==> config.mk <==
export PLATFORM = asap7
export DESIGN_NAME = mips_dmem_arb
export DESIGN_NICKNAME = d
export VERILOG_FILES = /design/src/rtl/mips_dmem_arb.sv
export SDC_FILE = /design/constraint.sdc
export NUM_CORES = 1
export LEC_CHECK = 0
export BUFFER_PORTS_ARGS = -buffer_cell BUFx2_ASAP7_75t_R
export CAP_MARGIN = 20
export CORE_MARGIN = 2
export CORE_UTILIZATION = 42
export CORNER = BC
export CTS_CLUSTER_DIAMETER = 8
export DETAILED_ROUTE_END_ITERATION = 10
export GPL_TIMING_DRIVEN = 1
export PLACE_DENSITY = 0.82
export SLEW_MARGIN = 5
export SYNTH_ARGS = -nofsm -noshare
export SYNTH_HDL_FRONTEND = slang
export SYNTH_SLANG_ARGS = --single-unit
==> constraint.sdc <==
# times in ps, capacitances in fF
create_clock -name clk_x -period 174 [get_ports clk_x]
set_input_delay 34.8 -clock clk_x [delete_from_list [all_inputs] [get_ports clk_x]]
set_output_delay 34.8 -clock clk_x [all_outputs]
set_load 5 [all_outputs]
==> src/rtl/mips_dmem_arb.sv <==
// mips_dmem_arb: shares the single-port data memory between the MIPS32 MEM
// stage (CPU) and a loader/debug port (LDR). The CPU normally wins. A loader
// that has been denied STARVE_MAX cycles in a row is forced through, and the
// CPU stalls for that cycle. Read data comes back one cycle after the grant,
// steered to whichever requester issued the read.
module mips_dmem_arb #(
    parameter int AW         = 10,
    parameter int DW         = 32,
    parameter int STARVE_MAX = 4
) (
    input  logic          clk_x,
    input  logic          rst,

    // CPU (MEM stage) request port
    input  logic          cpu_req,
    input  logic          cpu_we,
    input  logic [AW-1:0] cpu_addr,
    input  logic [DW-1:0] cpu_wdata,
    output logic          cpu_gnt,
    output logic          cpu_stall,
    output logic          cpu_rvalid,
    output logic [DW-1:0] cpu_rdata,

    // Loader / debug request port
    input  logic          ldr_req,
    input  logic          ldr_we,
    input  logic [AW-1:0] ldr_addr,
    input  logic [DW-1:0] ldr_wdata,
    output logic          ldr_gnt,
    output logic          ldr_rvalid,
    output logic [DW-1:0] ldr_rdata,

    // Data memory command port
    output logic          mem_en,
    output logic          mem_we,
    output logic [AW-1:0] mem_addr,
    output logic [DW-1:0] mem_wdata,
    input  logic [DW-1:0] mem_rdata
);

    localparam int CW = $clog2(STARVE_MAX + 1);
    localparam logic [CW-1:0] STARVE_LIMIT = CW'(STARVE_MAX);

    // Which requester the read data arriving this cycle belongs to.
    typedef enum logic [1:0] {
        OWN_NONE = 2'd0,
        OWN_CPU  = 2'd1,
        OWN_LDR  = 2'd2
    } owner_t;

    logic [CW-1:0] starve_cnt;
    logic [CW-1:0] starve_nxt;
    owner_t        owner_q;
    owner_t        owner_nxt;
    logic          force_ldr;
    logic [DW-1:0] cpu_rdata_q;
    logic [DW-1:0] ldr_rdata_q;

    // Arbitration: starved loader first, then CPU, then loader; nothing while in reset.
    always_comb begin
        // NOTE: every output of a combinational block gets a default before
        // any branch, so no path can leave it unassigned and infer a latch.
        cpu_gnt   = 1'b0;
        ldr_gnt   = 1'b0;
        force_ldr = ldr_req && (starve_cnt == STARVE_LIMIT);
        if (rst) begin
            if (force_ldr) begin
                ldr_gnt = 1'b1;
            end else if (cpu_req) begin
                cpu_gnt = 1'b1;
            end else if (ldr_req) begin
                ldr_gnt = 1'b1;
            end
        end
        cpu_stall = cpu_req && !cpu_gnt;
    end

    // Memory command mux: the winner's fields, otherwise an idle command
    // that still presents the CPU address/data.
    always_comb begin
        mem_en    = 1'b0;
        mem_we    = 1'b0;
        mem_addr  = cpu_addr;
        mem_wdata = cpu_wdata;
        if (ldr_gnt) begin
            mem_en    = 1'b1;
            mem_we    = ldr_we;
            mem_addr  = ldr_addr;
            mem_wdata = ldr_wdata;
        end else if (cpu_gnt) begin
            mem_en    = 1'b1;
            mem_we    = cpu_we;
        end
    end

    // Starvation counter: counts consecutive denied loader cycles, saturating.
    always_comb begin
        starve_nxt = starve_cnt;
        if (!ldr_req || ldr_gnt) begin
            starve_nxt = '0;
        end else if (starve_cnt != STARVE_LIMIT) begin
            starve_nxt = starve_cnt + CW'(1);
        end
    end

    // Read-return next state: remember who issued a granted read.
    always_comb begin
        owner_nxt = OWN_NONE;
        if (cpu_gnt && !cpu_we) begin
            owner_nxt = OWN_CPU;
        end else if (ldr_gnt && !ldr_we) begin
            owner_nxt = OWN_LDR;
        end
    end

    // State registers: counter, read owner and the held read-data copies.
    always_ff @(posedge clk_x or negedge rst) begin
        if (!rst) begin
            starve_cnt  <= '0;
            owner_q     <= OWN_NONE;
            cpu_rdata_q <= '0;
            ldr_rdata_q <= '0;
        end else begin
            // NOTE: state is updated with non-blocking assignments so every
            // register samples the pre-edge values regardless of statement order.
            starve_cnt <= starve_nxt;
            owner_q    <= owner_nxt;
            if (owner_q == OWN_CPU) begin
                cpu_rdata_q <= mem_rdata;
            end
            if (owner_q == OWN_LDR) begin
                ldr_rdata_q <= mem_rdata;
            end
        end
    end

    // Read return: the owner sees memory data directly during its pulse and
    // the held copy afterwards, so rdata is valid in the rvalid cycle itself.
    always_comb begin
        cpu_rvalid = (owner_q == OWN_CPU);
        ldr_rvalid = (owner_q == OWN_LDR);
        cpu_rdata  = cpu_rvalid ? mem_rdata : cpu_rdata_q;
        ldr_rdata  = ldr_rvalid ? mem_rdata : ldr_rdata_q;
    end

endmodule
==> results of run 1 <==
==> path summary, 6_finish.rpt <==
| kind | to | slack, ps |
|---|---|---|
| setup reg to reg | cpu_rdata_q[5] | 4 |
| max in group asynchronous | cpu_rdata_q[18] | 116 |
| hold / removal | ldr_rdata_q[5] | 3 |
| setup / recovery | mem_wdata[23] | -71 |
| hold reg to reg | ldr_rdata_q[5] | 46 |
| min in group asynchronous | cpu_rdata_q[29] | 19 |
==> final cells by class <==
class | count | area [um^2]
flip-flops and latches | 69 | 26.2
multi-input cells | 232 | 24.0
clock inverters | 6 | 0.758
well taps | 80 | 2.33
repair buffers | 325 | 33.8
clock buffers | 10 | 1.09
inverters | 8 | 0.408
tie cells | 69 | 3.02
fillers | 475 | 27.9
==> Yosys cell counts <==
| master | number |
|---|---|
| OR3x1 | 2 |
| BUFx12f | 5 |
| INVx1 | 7 |
| AO32x1 | 1 |
| NOR2x1 | 2 |
| INVx2 | 1 |
| AND3x1 | 43 |
| NAND2x1 | 68 |
| AO31x2 | 1 |
| OAI21x1 | 1 |
| BUFx6f | 1 |
| AOI221x1 | 1 |
| BUFx3 | 6 |
| AO21x2 | 38 |
| AO21x1 | 4 |
| XOR2x2 | 1 |
| DFFASRHQNx1 | 69 |
| AND2x2 | 3 |
| OA21x2 | 64 |
| NAND2x2 | 1 |
| OR2x2 | 1 |
| BUFx2 | 16 |
| AND4x1 | 1 |
| TIEHIx1 | 1 |
==> power by group <==
group          switching [mW]  total (mW)  internal [mW]  leakage [nW]
Sequential             0.0757       0.771          0.695          8.35
Combinational           0.591        1.29          0.700          50.2
Clock                   0.242       0.416          0.174          1.26
==> sequential cells by signal, indices dropped and copies added (netlist names) <==
signal and count:
cpu_rdata_q 32, ldr_rdata_q 32, owner_q 2, starve_cnt 3
==> through the flow <==
step / std cells / utilization, % / instance area, um^2
6_report: 799 / 76.6 / 91.6
5_1_grt: 799 / 76.6 / 91.6
4_1_cts: 796 / 75.2 / 89.9
3_5_place_dp: 745 / 64.2 / 76.8
3_3_place_gp: 745 / 64.2 / 76.8
2_1_floorplan: 406 / - / 55.0
==> worst reg2reg max path: cells and delay by family, from the launching register on <==
| family | cells | stage delay, ps |
|---|---|---|
| flip-flops | 1 | 40 |
| buffers and inverters | 5 | 75 |
| AND/OR/NAND/NOR | 2 | 23 |
| AO/OA/AOI/OAI | 1 | 19 |
==> timing repair <==
item                                   CTS  global route
gates resized for setup                273            46
cloned                                  10             0
endpoints found under the hold margin    2             0
hold buffers                             2             0
pin swaps                               10             8
setup buffers                           23             7
setup endpoints to repair              113           117
==> routing by layer <==
| layer | GRT usage (%) | vias to the layer above |
|---|---|---|
| M4 | 6.74 | 182 |
| M1 | - | 1825 |
| M5 | 6.30 | 0 |
| M6 | 0 | 0 |
| M2 | 17.3 | 2580 |
| M7 | 0 | - |
| M3 | 19.4 | 515 |
==> cell families (layout without fill, tap and decap cells) <==
kind of cell	count (synthesis)	count (layout)	synth area share (%)
buffers and inverters	36	349	6.76
AOI/OAI and AO/OA	110	110	22.0
DFF	69	69	50.3
and+or+nand+nor	121	121	20.5
other	1	69	0.0842
xor gates and xnor gates	1	1	0.309
==> reports/results.tsv, run 1 <==
metric	value	unit
outcome	complete, but fails checks	
violations	setup timing	
max_slew_margin	65.6	%
cts_max_level	3	
worst_slew_pin_slew	110	ps
min_from	mem_rdata[5]	
start_kind	flop	
min_period	245	ps
critPathSlowestCell	DFFASRHQNx1	
ir_drop	0.0148	V
yosys.area.top_type	DFFASRHQNx1	
die_x	15.1	um
worstPathRequired	139	ps
core_area	120	um^2
grt_max_degree	71	
max_stage_delay	50	ps
whs	2.72	ps
synth_top_area_share	50.3	%
r2r-start	owner_q[0]	
post-place-ws	-23.2	ps
fp.dieH	15.1	um
path_cells	INVx2 -> AO31x2 -> BUFx6f -> AND3x1 -> AO21x2 -> BUFx3	
gp_routability_congestion	0.595	
dp_hpwl	1.41	mm
grt_pass1_wl	2.87	mm
grtUsageTotal	10.1	%
synth_seq_cells	69	
syn_avg_cell_area	0.154	um^2
initial_core_util	43.5	%
cts_sinks	69	
io_pins	235	
cp-startpoint	starve_cnt[2]	
path_max_fanout	26	
ys_top_cells_by_area	DFFASRHQNx1 (50%), OA21x2 (13%), NAND2x1 (11%)	
crit_buf_inv	3	
drive_above_1_share	67.2	%
finalPower	2.48	mW
first_global_vias	5079	
clk_transition_reported_paths	18	ps
maxSlewViolCount	0	
clockBufferDepth	2	
worstSetupPathDepth	6	
critPathCaptureType	output pin	
cts_root_buf	BUFx4	
critPathArrivalTime	210	ps
syn_inst	338	
synth_cell_types	24	
hold_viol	0	
ys_seq_area_share	50.3	%
fin_setup_tns	-6835	ps
vias	5102	
grt_overflow	0	
core.rowCount	40	
wirelength	2.01	mm
path_class	flop to output pin	
clock_latency	47	ps
dr.pass1.iters	4	
skew	3.28	ps
power_leakage	59.8	nW
areaGrowthSynthToFinish	76.3	%
cts_tree	done	
period_share	141	%
n_antenna_cell	0	
min_path_cells	2	
ff2ff_path_depth	8	
m2_length	537	um
min_path_type	input port to flop	
dr.max_layer_used	M5	
synth_warnings	1	
avgViaCountPerCell	6.39	
route.m3.wl	928	um
final_cell_mix	BUFx2 (145), BUFx6f (94), BUFx3 (70)	
io_buffers	234	
drtAntennaViolNets	0	
grt_setup_unrepaired	true	
path_delay_family	flip-flops	
cts_made_buffers	9	
layout_commonest_cell	BUFx2	
finalSetupViolCount	113	
fin_ws	-70.6	ps
fmax	4090	MHz
drv_cap	0	
wl_per_cell	2.52	um
nets	836	
drt_iter0_markers	119	
dieArea	229	um^2
syn-cell-area	52.0	um^2
wl_m4	316	um
drc	0	
p_per_area	27000	mW/mm^2
Power figures use the tool's default switching activity.
==> inputs of run 2 (changes only) <==
--- a/config.mk
+++ b/config.mk
@@ -10,6 +10,7 @@
 export CORE_MARGIN = 2
 export CORE_UTILIZATION = 42
 export CORNER = BC
+export CTS_BUF_LIST = BUFx8_ASAP7_75t_R BUFx16f_ASAP7_75t_R
 export CTS_CLUSTER_DIAMETER = 8
 export DETAILED_ROUTE_END_ITERATION = 10
 export GPL_TIMING_DRIVEN = 1
==> run 2 against run 1 <==
Compared with the run above:
- the flow still finishes with violations (setup timing)
- combinational power rose by 5%
- register-to-register slack worse by 10 ps
- hold slack gained 0.070 ps
- design area increased by 3.2%
==> reports/results.tsv, run 2 (synthesized netlist as in run 1, its figures left out) <==
metric	value	unit	change
outcome	complete, but fails checks		unchanged
violations	setup timing		unchanged
n_antenna_cell	0		unchanged
final_cell_mix	BUFx2 (134), BUFx6f (100), BUFx3 (74)		was BUFx2 (145), BUFx6f (94), BUFx3 (70)
place_area	76.8	um^2	unchanged
start_kind	flop		unchanged
fmax	4230	MHz	was 4090 MHz
fin_ws	-62.2	ps	was -70.6 ps
crit_buf_inv	4		was 3
multi_input_area	24.6	um^2	was 24.0 um^2
die_x	15.1	um	unchanged
design_area	94.6	um^2	was 91.6 um^2
m2_usage	17.2	%	was 17.3%
drive_above_1_share	68.6	%	was 67.2%
crit_top_cell	BUFx6f		
worst_slew_pin_slew	119	ps	was 110 ps
drv_cap	0		unchanged
first_global_vias	4935		was 5079
p_per_area	28300	mW/mm^2	was 27000 mW/mm^2
final_util	79.1	%	was 76.6%
cts_tree	done		unchanged
max_stage_delay	48	ps	was 50 ps
gp_routability_congestion	0.595		unchanged
wl_per_cell	2.66	um	was 2.52 um
max_slew_margin	62.9	%	was 65.6%
fp.dieH	15.1	um	unchanged
grt_busiest_layer	M3		unchanged
dp_hpwl	1.41	mm	unchanged
power_leakage	64.5	nW	was 59.8 nW
dieArea	229	um^2	unchanged
cts_made_buffers	9		unchanged
min_path_type	input port to flop		unchanged
period_share	136	%	was 141%
route.m3.wl	1.00	mm	was 928 um
core.rowCount	40		unchanged
clk_transition_reported_paths	13	ps	was 18 ps
dr.pass1.iters	4		unchanged
skew	1.83	ps	was 3.28 ps
areaGrowthSynthToFinish	82.0	%	was 76.3%
grt_pass1_wl	2.86	mm	was 2.87 mm
path_class	flop to output pin		unchanged
grt_overflow	0		unchanged
grtUsagem3	19.4	%	about the same
core_area	120	um^2	unchanged
critPathCaptureType	output pin		unchanged
nets	839		was 836
clockBufferDepth	2		unchanged
io_buffers	234		unchanged
avgViaCountPerCell	6.56		was 6.39
critPathArrivalTime	201	ps	was 210 ps
grt_max_degree	71		unchanged
worstPathRequired	139	ps	about the same
path_max_fanout	4		was 26
path_delay_family	buffers and inverters		was flip-flops
grt_setup_unrepaired	true		unchanged
hold_viol	0		unchanged
min_period	236	ps	was 245 ps
cts_root_buf	BUFx8		was BUFx4
wirelength	2.13	mm	was 2.01 mm
initial_core_util	43.5	%	unchanged
largestRegisters	cpu_rdata_q x32, ldr_rdata_q x32, starve_cnt x3		unchanged
critPathSlowestCell	DFFASRHQNx1		unchanged
m2_length	566	um	was 537 um
grtUsageTotal	10.1	%	unchanged
drtAntennaViolNets	0		unchanged
path_cells	INVx2 -> AO31x2 -> NAND2x2 -> BUFx6f -> BUFx6f -> AO21x1 -> BUFx3		was INVx2 -> AO31x2 -> BUFx6f -> AND3x1 -> AO21x2 -> BUFx3
drt_iter0_markers	128		was 119
layout_commonest_cell	BUFx2		unchanged
io_pins	235		unchanged
cts_hold_buffers	0		was 2
m4_usage	7.04	%	was 6.74%
clock_latency	40	ps	was 47 ps
cts_sinks	69		unchanged
finalPower	2.67	mW	was 2.48 mW
finalSetupViolCount	116		was 113
cts_max_level	3		unchanged
fillers	485		was 475
maxSlewViolCount	0		unchanged
whs	2.79	ps	was 2.72 ps
ir_drop	0.0162	V	was 0.0148 V
seq_area	26.2	um^2	unchanged
wl_m4	322	um	was 316 um
drc	0		unchanged
vias	5261		was 5102
## run 2: path summary, 6_finish.rpt
check	start	end	slack, ps	cells past startpoint
min reg2reg	cpu_rdata_q[25]	cpu_rdata_q[25]	47	2
max reg2reg	owner_q[0]	cpu_rdata_q[13]	-6	8
max	starve_cnt[2]	mem_addr[9]	-62	7
max in group asynchronous	rst	cpu_rdata_q[7]	108	3
min in group asynchronous	rst	starve_cnt[0]	26	3
min	cpu_we	owner_q[0]	3	2
## run 2: where the power goes
part           switching, mW  total (mW)  internal (mW)
clock network          0.256       0.539          0.283
registers             0.0861       0.784          0.698
logic                  0.605        1.35          0.746
total                  0.948        2.67           1.73
## run 2: per-layer routing
| metal | vias to the layer above | share of wire (%) |
|---|---|---|
| M1 | 1831 | - |
| M2 | 2715 | 27 |
| M3 | 532 | 47 |
| M4 | 183 | 15 |
| M5 | 0 | 11 |
| M6 | 0 | 0 |
| M7 | - | 0 |
## run 2: final cells by class
class                      count  area share [%]
sequential                    69            27.7
timing repair buffer         328            37.6
tie                           69            3.19
multi-input combinational    232            26.0
inverter                       8           0.462
clock inverter                 6           0.801
tap                           80            2.47
clock buffer                  10            1.85
## run 2: through the flow
step           cells  setup TNS, ps  setup WS [ps]
3_3_place_gp     745          -1314          -20.6
2_1_floorplan    406           -502          -12.6
4_1_cts          788          -5780          -59.7
3_5_place_dp     745          -1448          -23.2
5_1_grt          802          -6744          -68.6
6_report         802          -6084          -62.2
## run 2: what timing repair did
action / in CTS / in global routing
setup buffers: 21 / 16
setup endpoints to repair: 113 / 116
pin swaps: 11 / 22
cloned: 6 / 2
resized for setup: 290 / 79
==> inputs of run 3 (changes only) <==
==> config.mk (replaced) <==
export PLATFORM = asap7
export DESIGN_NAME = mips_dmem_arb
export DESIGN_NICKNAME = d
export VERILOG_FILES = /design/src/rtl/mips_dmem_arb.sv
export SDC_FILE = /design/constraint.sdc
export NUM_CORES = 1
export LEC_CHECK = 0
export CAP_MARGIN = 20
export CORE_MARGIN = 2
export CORE_UTILIZATION = 55
export CORNER = BC
export CTS_BUF_LIST = BUFx8_ASAP7_75t_R BUFx16f_ASAP7_75t_R
export CTS_CLUSTER_DIAMETER = 8
export DETAILED_ROUTE_END_ITERATION = 10
export DONT_BUFFER_PORTS = 1
export GPL_TIMING_DRIVEN = 1
export PLACE_DENSITY = 0.79
export SLEW_MARGIN = 5
export SYNTH_ARGS = -nofsm -noshare
export SYNTH_HDL_FRONTEND = slang
export SYNTH_SLANG_ARGS = --single-unit
==> run 3 against run 2 <==
Compared with the run above:
- largest cell class is now flip-flops and latches
- clock skew shrank 0.35 ps
- fmax rose by 7.4%
- sequential share of layout area grew 12 points
- via count is 25% lower
- non-clock buffer count fell by 280
- routed wire length fell by 27%
- the flow still finishes with violations (setup timing)
==> reports/results.tsv, run 3 (synthesized netlist as in run 1, its figures left out) <==
metric	value	unit	change
outcome	complete, but fails checks		unchanged
violations	setup timing		unchanged
grt_overflow	0		unchanged
min_path_type	input port to flop		unchanged
worstPathRequired	139	ps	about the same
final_util	72.2	%	was 79.1%
cts_root_buf	BUFx8		unchanged
initial_core_util	56.9	%	was 43.5%
drt_iter0_markers	69		was 128
wirelength	1.56	mm	was 2.13 mm
hold_viol	0		unchanged
power_leakage	40.5	nW	was 64.5 nW
io_pins	235		unchanged
crit_buf_inv	2		was 4
grtUsageTotal	9.55	%	was 10.1%
worst_slew_pin_slew	218	ps	was 119 ps
largestRegisters	cpu_rdata_q x32, ldr_rdata_q x32, starve_cnt x3		unchanged
wl_per_cell	3.05	um	was 2.66 um
grt_max_degree	70		was 71
max_slew_margin	31.9	%	was 62.9%
critPathArrivalTime	185	ps	was 201 ps
critPathCaptureType	output pin		unchanged
n_antenna_cell	0		unchanged
maxSlewViolCount	0		unchanged
gp_routability_congestion	0.560		was 0.595
start_kind	flop		unchanged
drc	0		unchanged
r2r-start	owner_q[1]		was owner_q[0]
p_per_area	30600	mW/mm^2	was 28300 mW/mm^2
finalSetupViolCount	113		was 116
fin_ws	-46.0	ps	was -62.2 ps
max_stage_delay	45	ps	was 48 ps
cts_max_level	3		unchanged
whs	2.26	ps	was 2.79 ps
core.rowCount	35		was 40
cts_tree	done		unchanged
skew	1.48	ps	was 1.83 ps
drv_cap	0		unchanged
period_share	126	%	was 136%
areaGrowthSynthToFinish	27.0	%	was 82.0%
drive_above_1_share	52.3	%	was 68.6%
path_cells	INVx2 -> AO31x2 -> NAND2x2 -> BUFx10 -> AO21x2		was INVx2 -> AO31x2 -> NAND2x2 -> BUFx6f -> BUFx6f -> AO21x1 -> BUFx3
ff2ff_setup_slack	16	ps	was -6 ps
min_period	220	ps	was 236 ps
grt_setup_unrepaired	true		unchanged
nets	560		was 839
path_delay_family	compound AO/OA/AOI/OAI gates		was buffers and inverters
dieArea	188	um^2	was 229 um^2
rr_endpoint	ldr_rdata_q[31]		was cpu_rdata_q[13]
die_x	13.7	um	was 15.1 um
cts_sinks	69		unchanged
vias	3924		was 5261
path_class	flop to output pin		unchanged
min_from	cpu_we		unchanged
min_path_cells	2		unchanged
path_max_fanout	34		was 4
critPathSlowestCell	DFFASRHQNx1		unchanged
dp_hpwl	1.16	mm	was 1.41 mm
io_buffers	0		was 234
fmax	4550	MHz	was 4230 MHz
final_cell_mix	DFFASRHQNx1 (69), TIEHIx1 (69), OA21x2 (64)		was BUFx2 (134), BUFx6f (100), BUFx3 (74)
dr.pass1.iters	4		unchanged
holdPathEnd	owner_q[0]		unchanged
core_area	91.3	um^2	was 120 um^2
grt_pass1_wl	2.24	mm	was 2.86 mm
first_global_vias	3665		was 4935
drtAntennaViolNets	0		unchanged
fillers	407		was 485
ff2ff_path_depth	5		was 8
clk_transition_reported_paths	11	ps	was 13 ps
avgViaCountPerCell	7.66		was 6.56
clock_latency	39	ps	was 40 ps
clockBufferDepth	2		unchanged
ir_drop	0.0102	V	was 0.0162 V
cts_made_buffers	9		unchanged
fp.dieH	13.7	um	was 15.1 um
run 3: cell types whose count changed in the layout (fill, tap and decap cells not counted), moves of 4 or more:
cell     previous run  this run
NAND2x2            38        48
BUFx3              74        16
AO21x2             38        42
BUFx6f            100        13
NAND2x1            31        21
BUFx2             134         5
AO21x1              4         0
run 3: worst max-delay path by stage:
stage | from | to | slack, ps | cells past startpoint
after floorplan | starve_cnt[2] | mem_wdata[19] | -13 | 6
after global placement | starve_cnt[2] | mem_addr[9] | -3 | 5
after detailed placement | rst | mem_we | -6 | 5
after CTS | starve_cnt[2] | mem_we | -46 | 6
after global routing | starve_cnt[2] | mem_addr[6] | -51 | 5
final | starve_cnt[2] | mem_wdata[30] | -46 | 5
run 3: worst reg2reg max path, stage delays in order, from the launching register on:
cell	delay (ps)
DFFASRHQNx1	46
BUFx3	18
OR2x6	25
BUFx12f	20
NAND2x2	10
OA21x2	25
run 3: layer usage:
metal	global-route usage (%)	wire (um)
M4	8.24	315
M7	0	0
M6	0	0
M5	7.40	194
M2	16.7	413
M3	15.8	638
run 3: through the flow:
step                      power (mW)  instance area, um^2  cells  setup WS (ps)  TNS [ps]
after detailed placement        1.44                 56.6    472          -6.28     -64.8
after CTS                       2.00                 64.5    508          -45.5     -4763
after floorplan                 1.38                 55.0    406          -12.6      -502
after global routing            2.07                 66.0    512          -51.2     -5479
after global placement          1.43                 56.6    472          -3.45     -28.1
final                           2.02                 66.0    512          -46.0     -4738
run 3: repair_timing:
action	4_1_cts	5_1_grt
resized for setup	84	19
hold buffers	5	0
setup buffers	5	4
endpoints found under the hold margin	73	0
pin swaps	12	16
endpoints found under the setup margin	113	113
cloned	11	0
run 3: area by class of cell:
class | count | area (um^2) | share of cell area, %
flip-flops and latches | 69 | 26.2 | 39.6
multi-input cells | 233 | 25.4 | 38.5
repair buffers | 48 | 6.82 | 10.3
tie cells | 69 | 3.02 | 4.57
well taps | 70 | 2.04 | 3.09
clock buffers | 9 | 1.57 | 2.39
inverters | 8 | 0.525 | 0.795
clock inverters | 6 | 0.467 | 0.707
run 3: where the power goes:
part / internal, mW / total [mW] / switching [mW]
logic: 0.284 / 0.749 / 0.465
clock network: 0.251 / 0.484 / 0.232
registers: 0.699 / 0.789 / 0.0890
total: 1.23 / 2.02 / 0.786
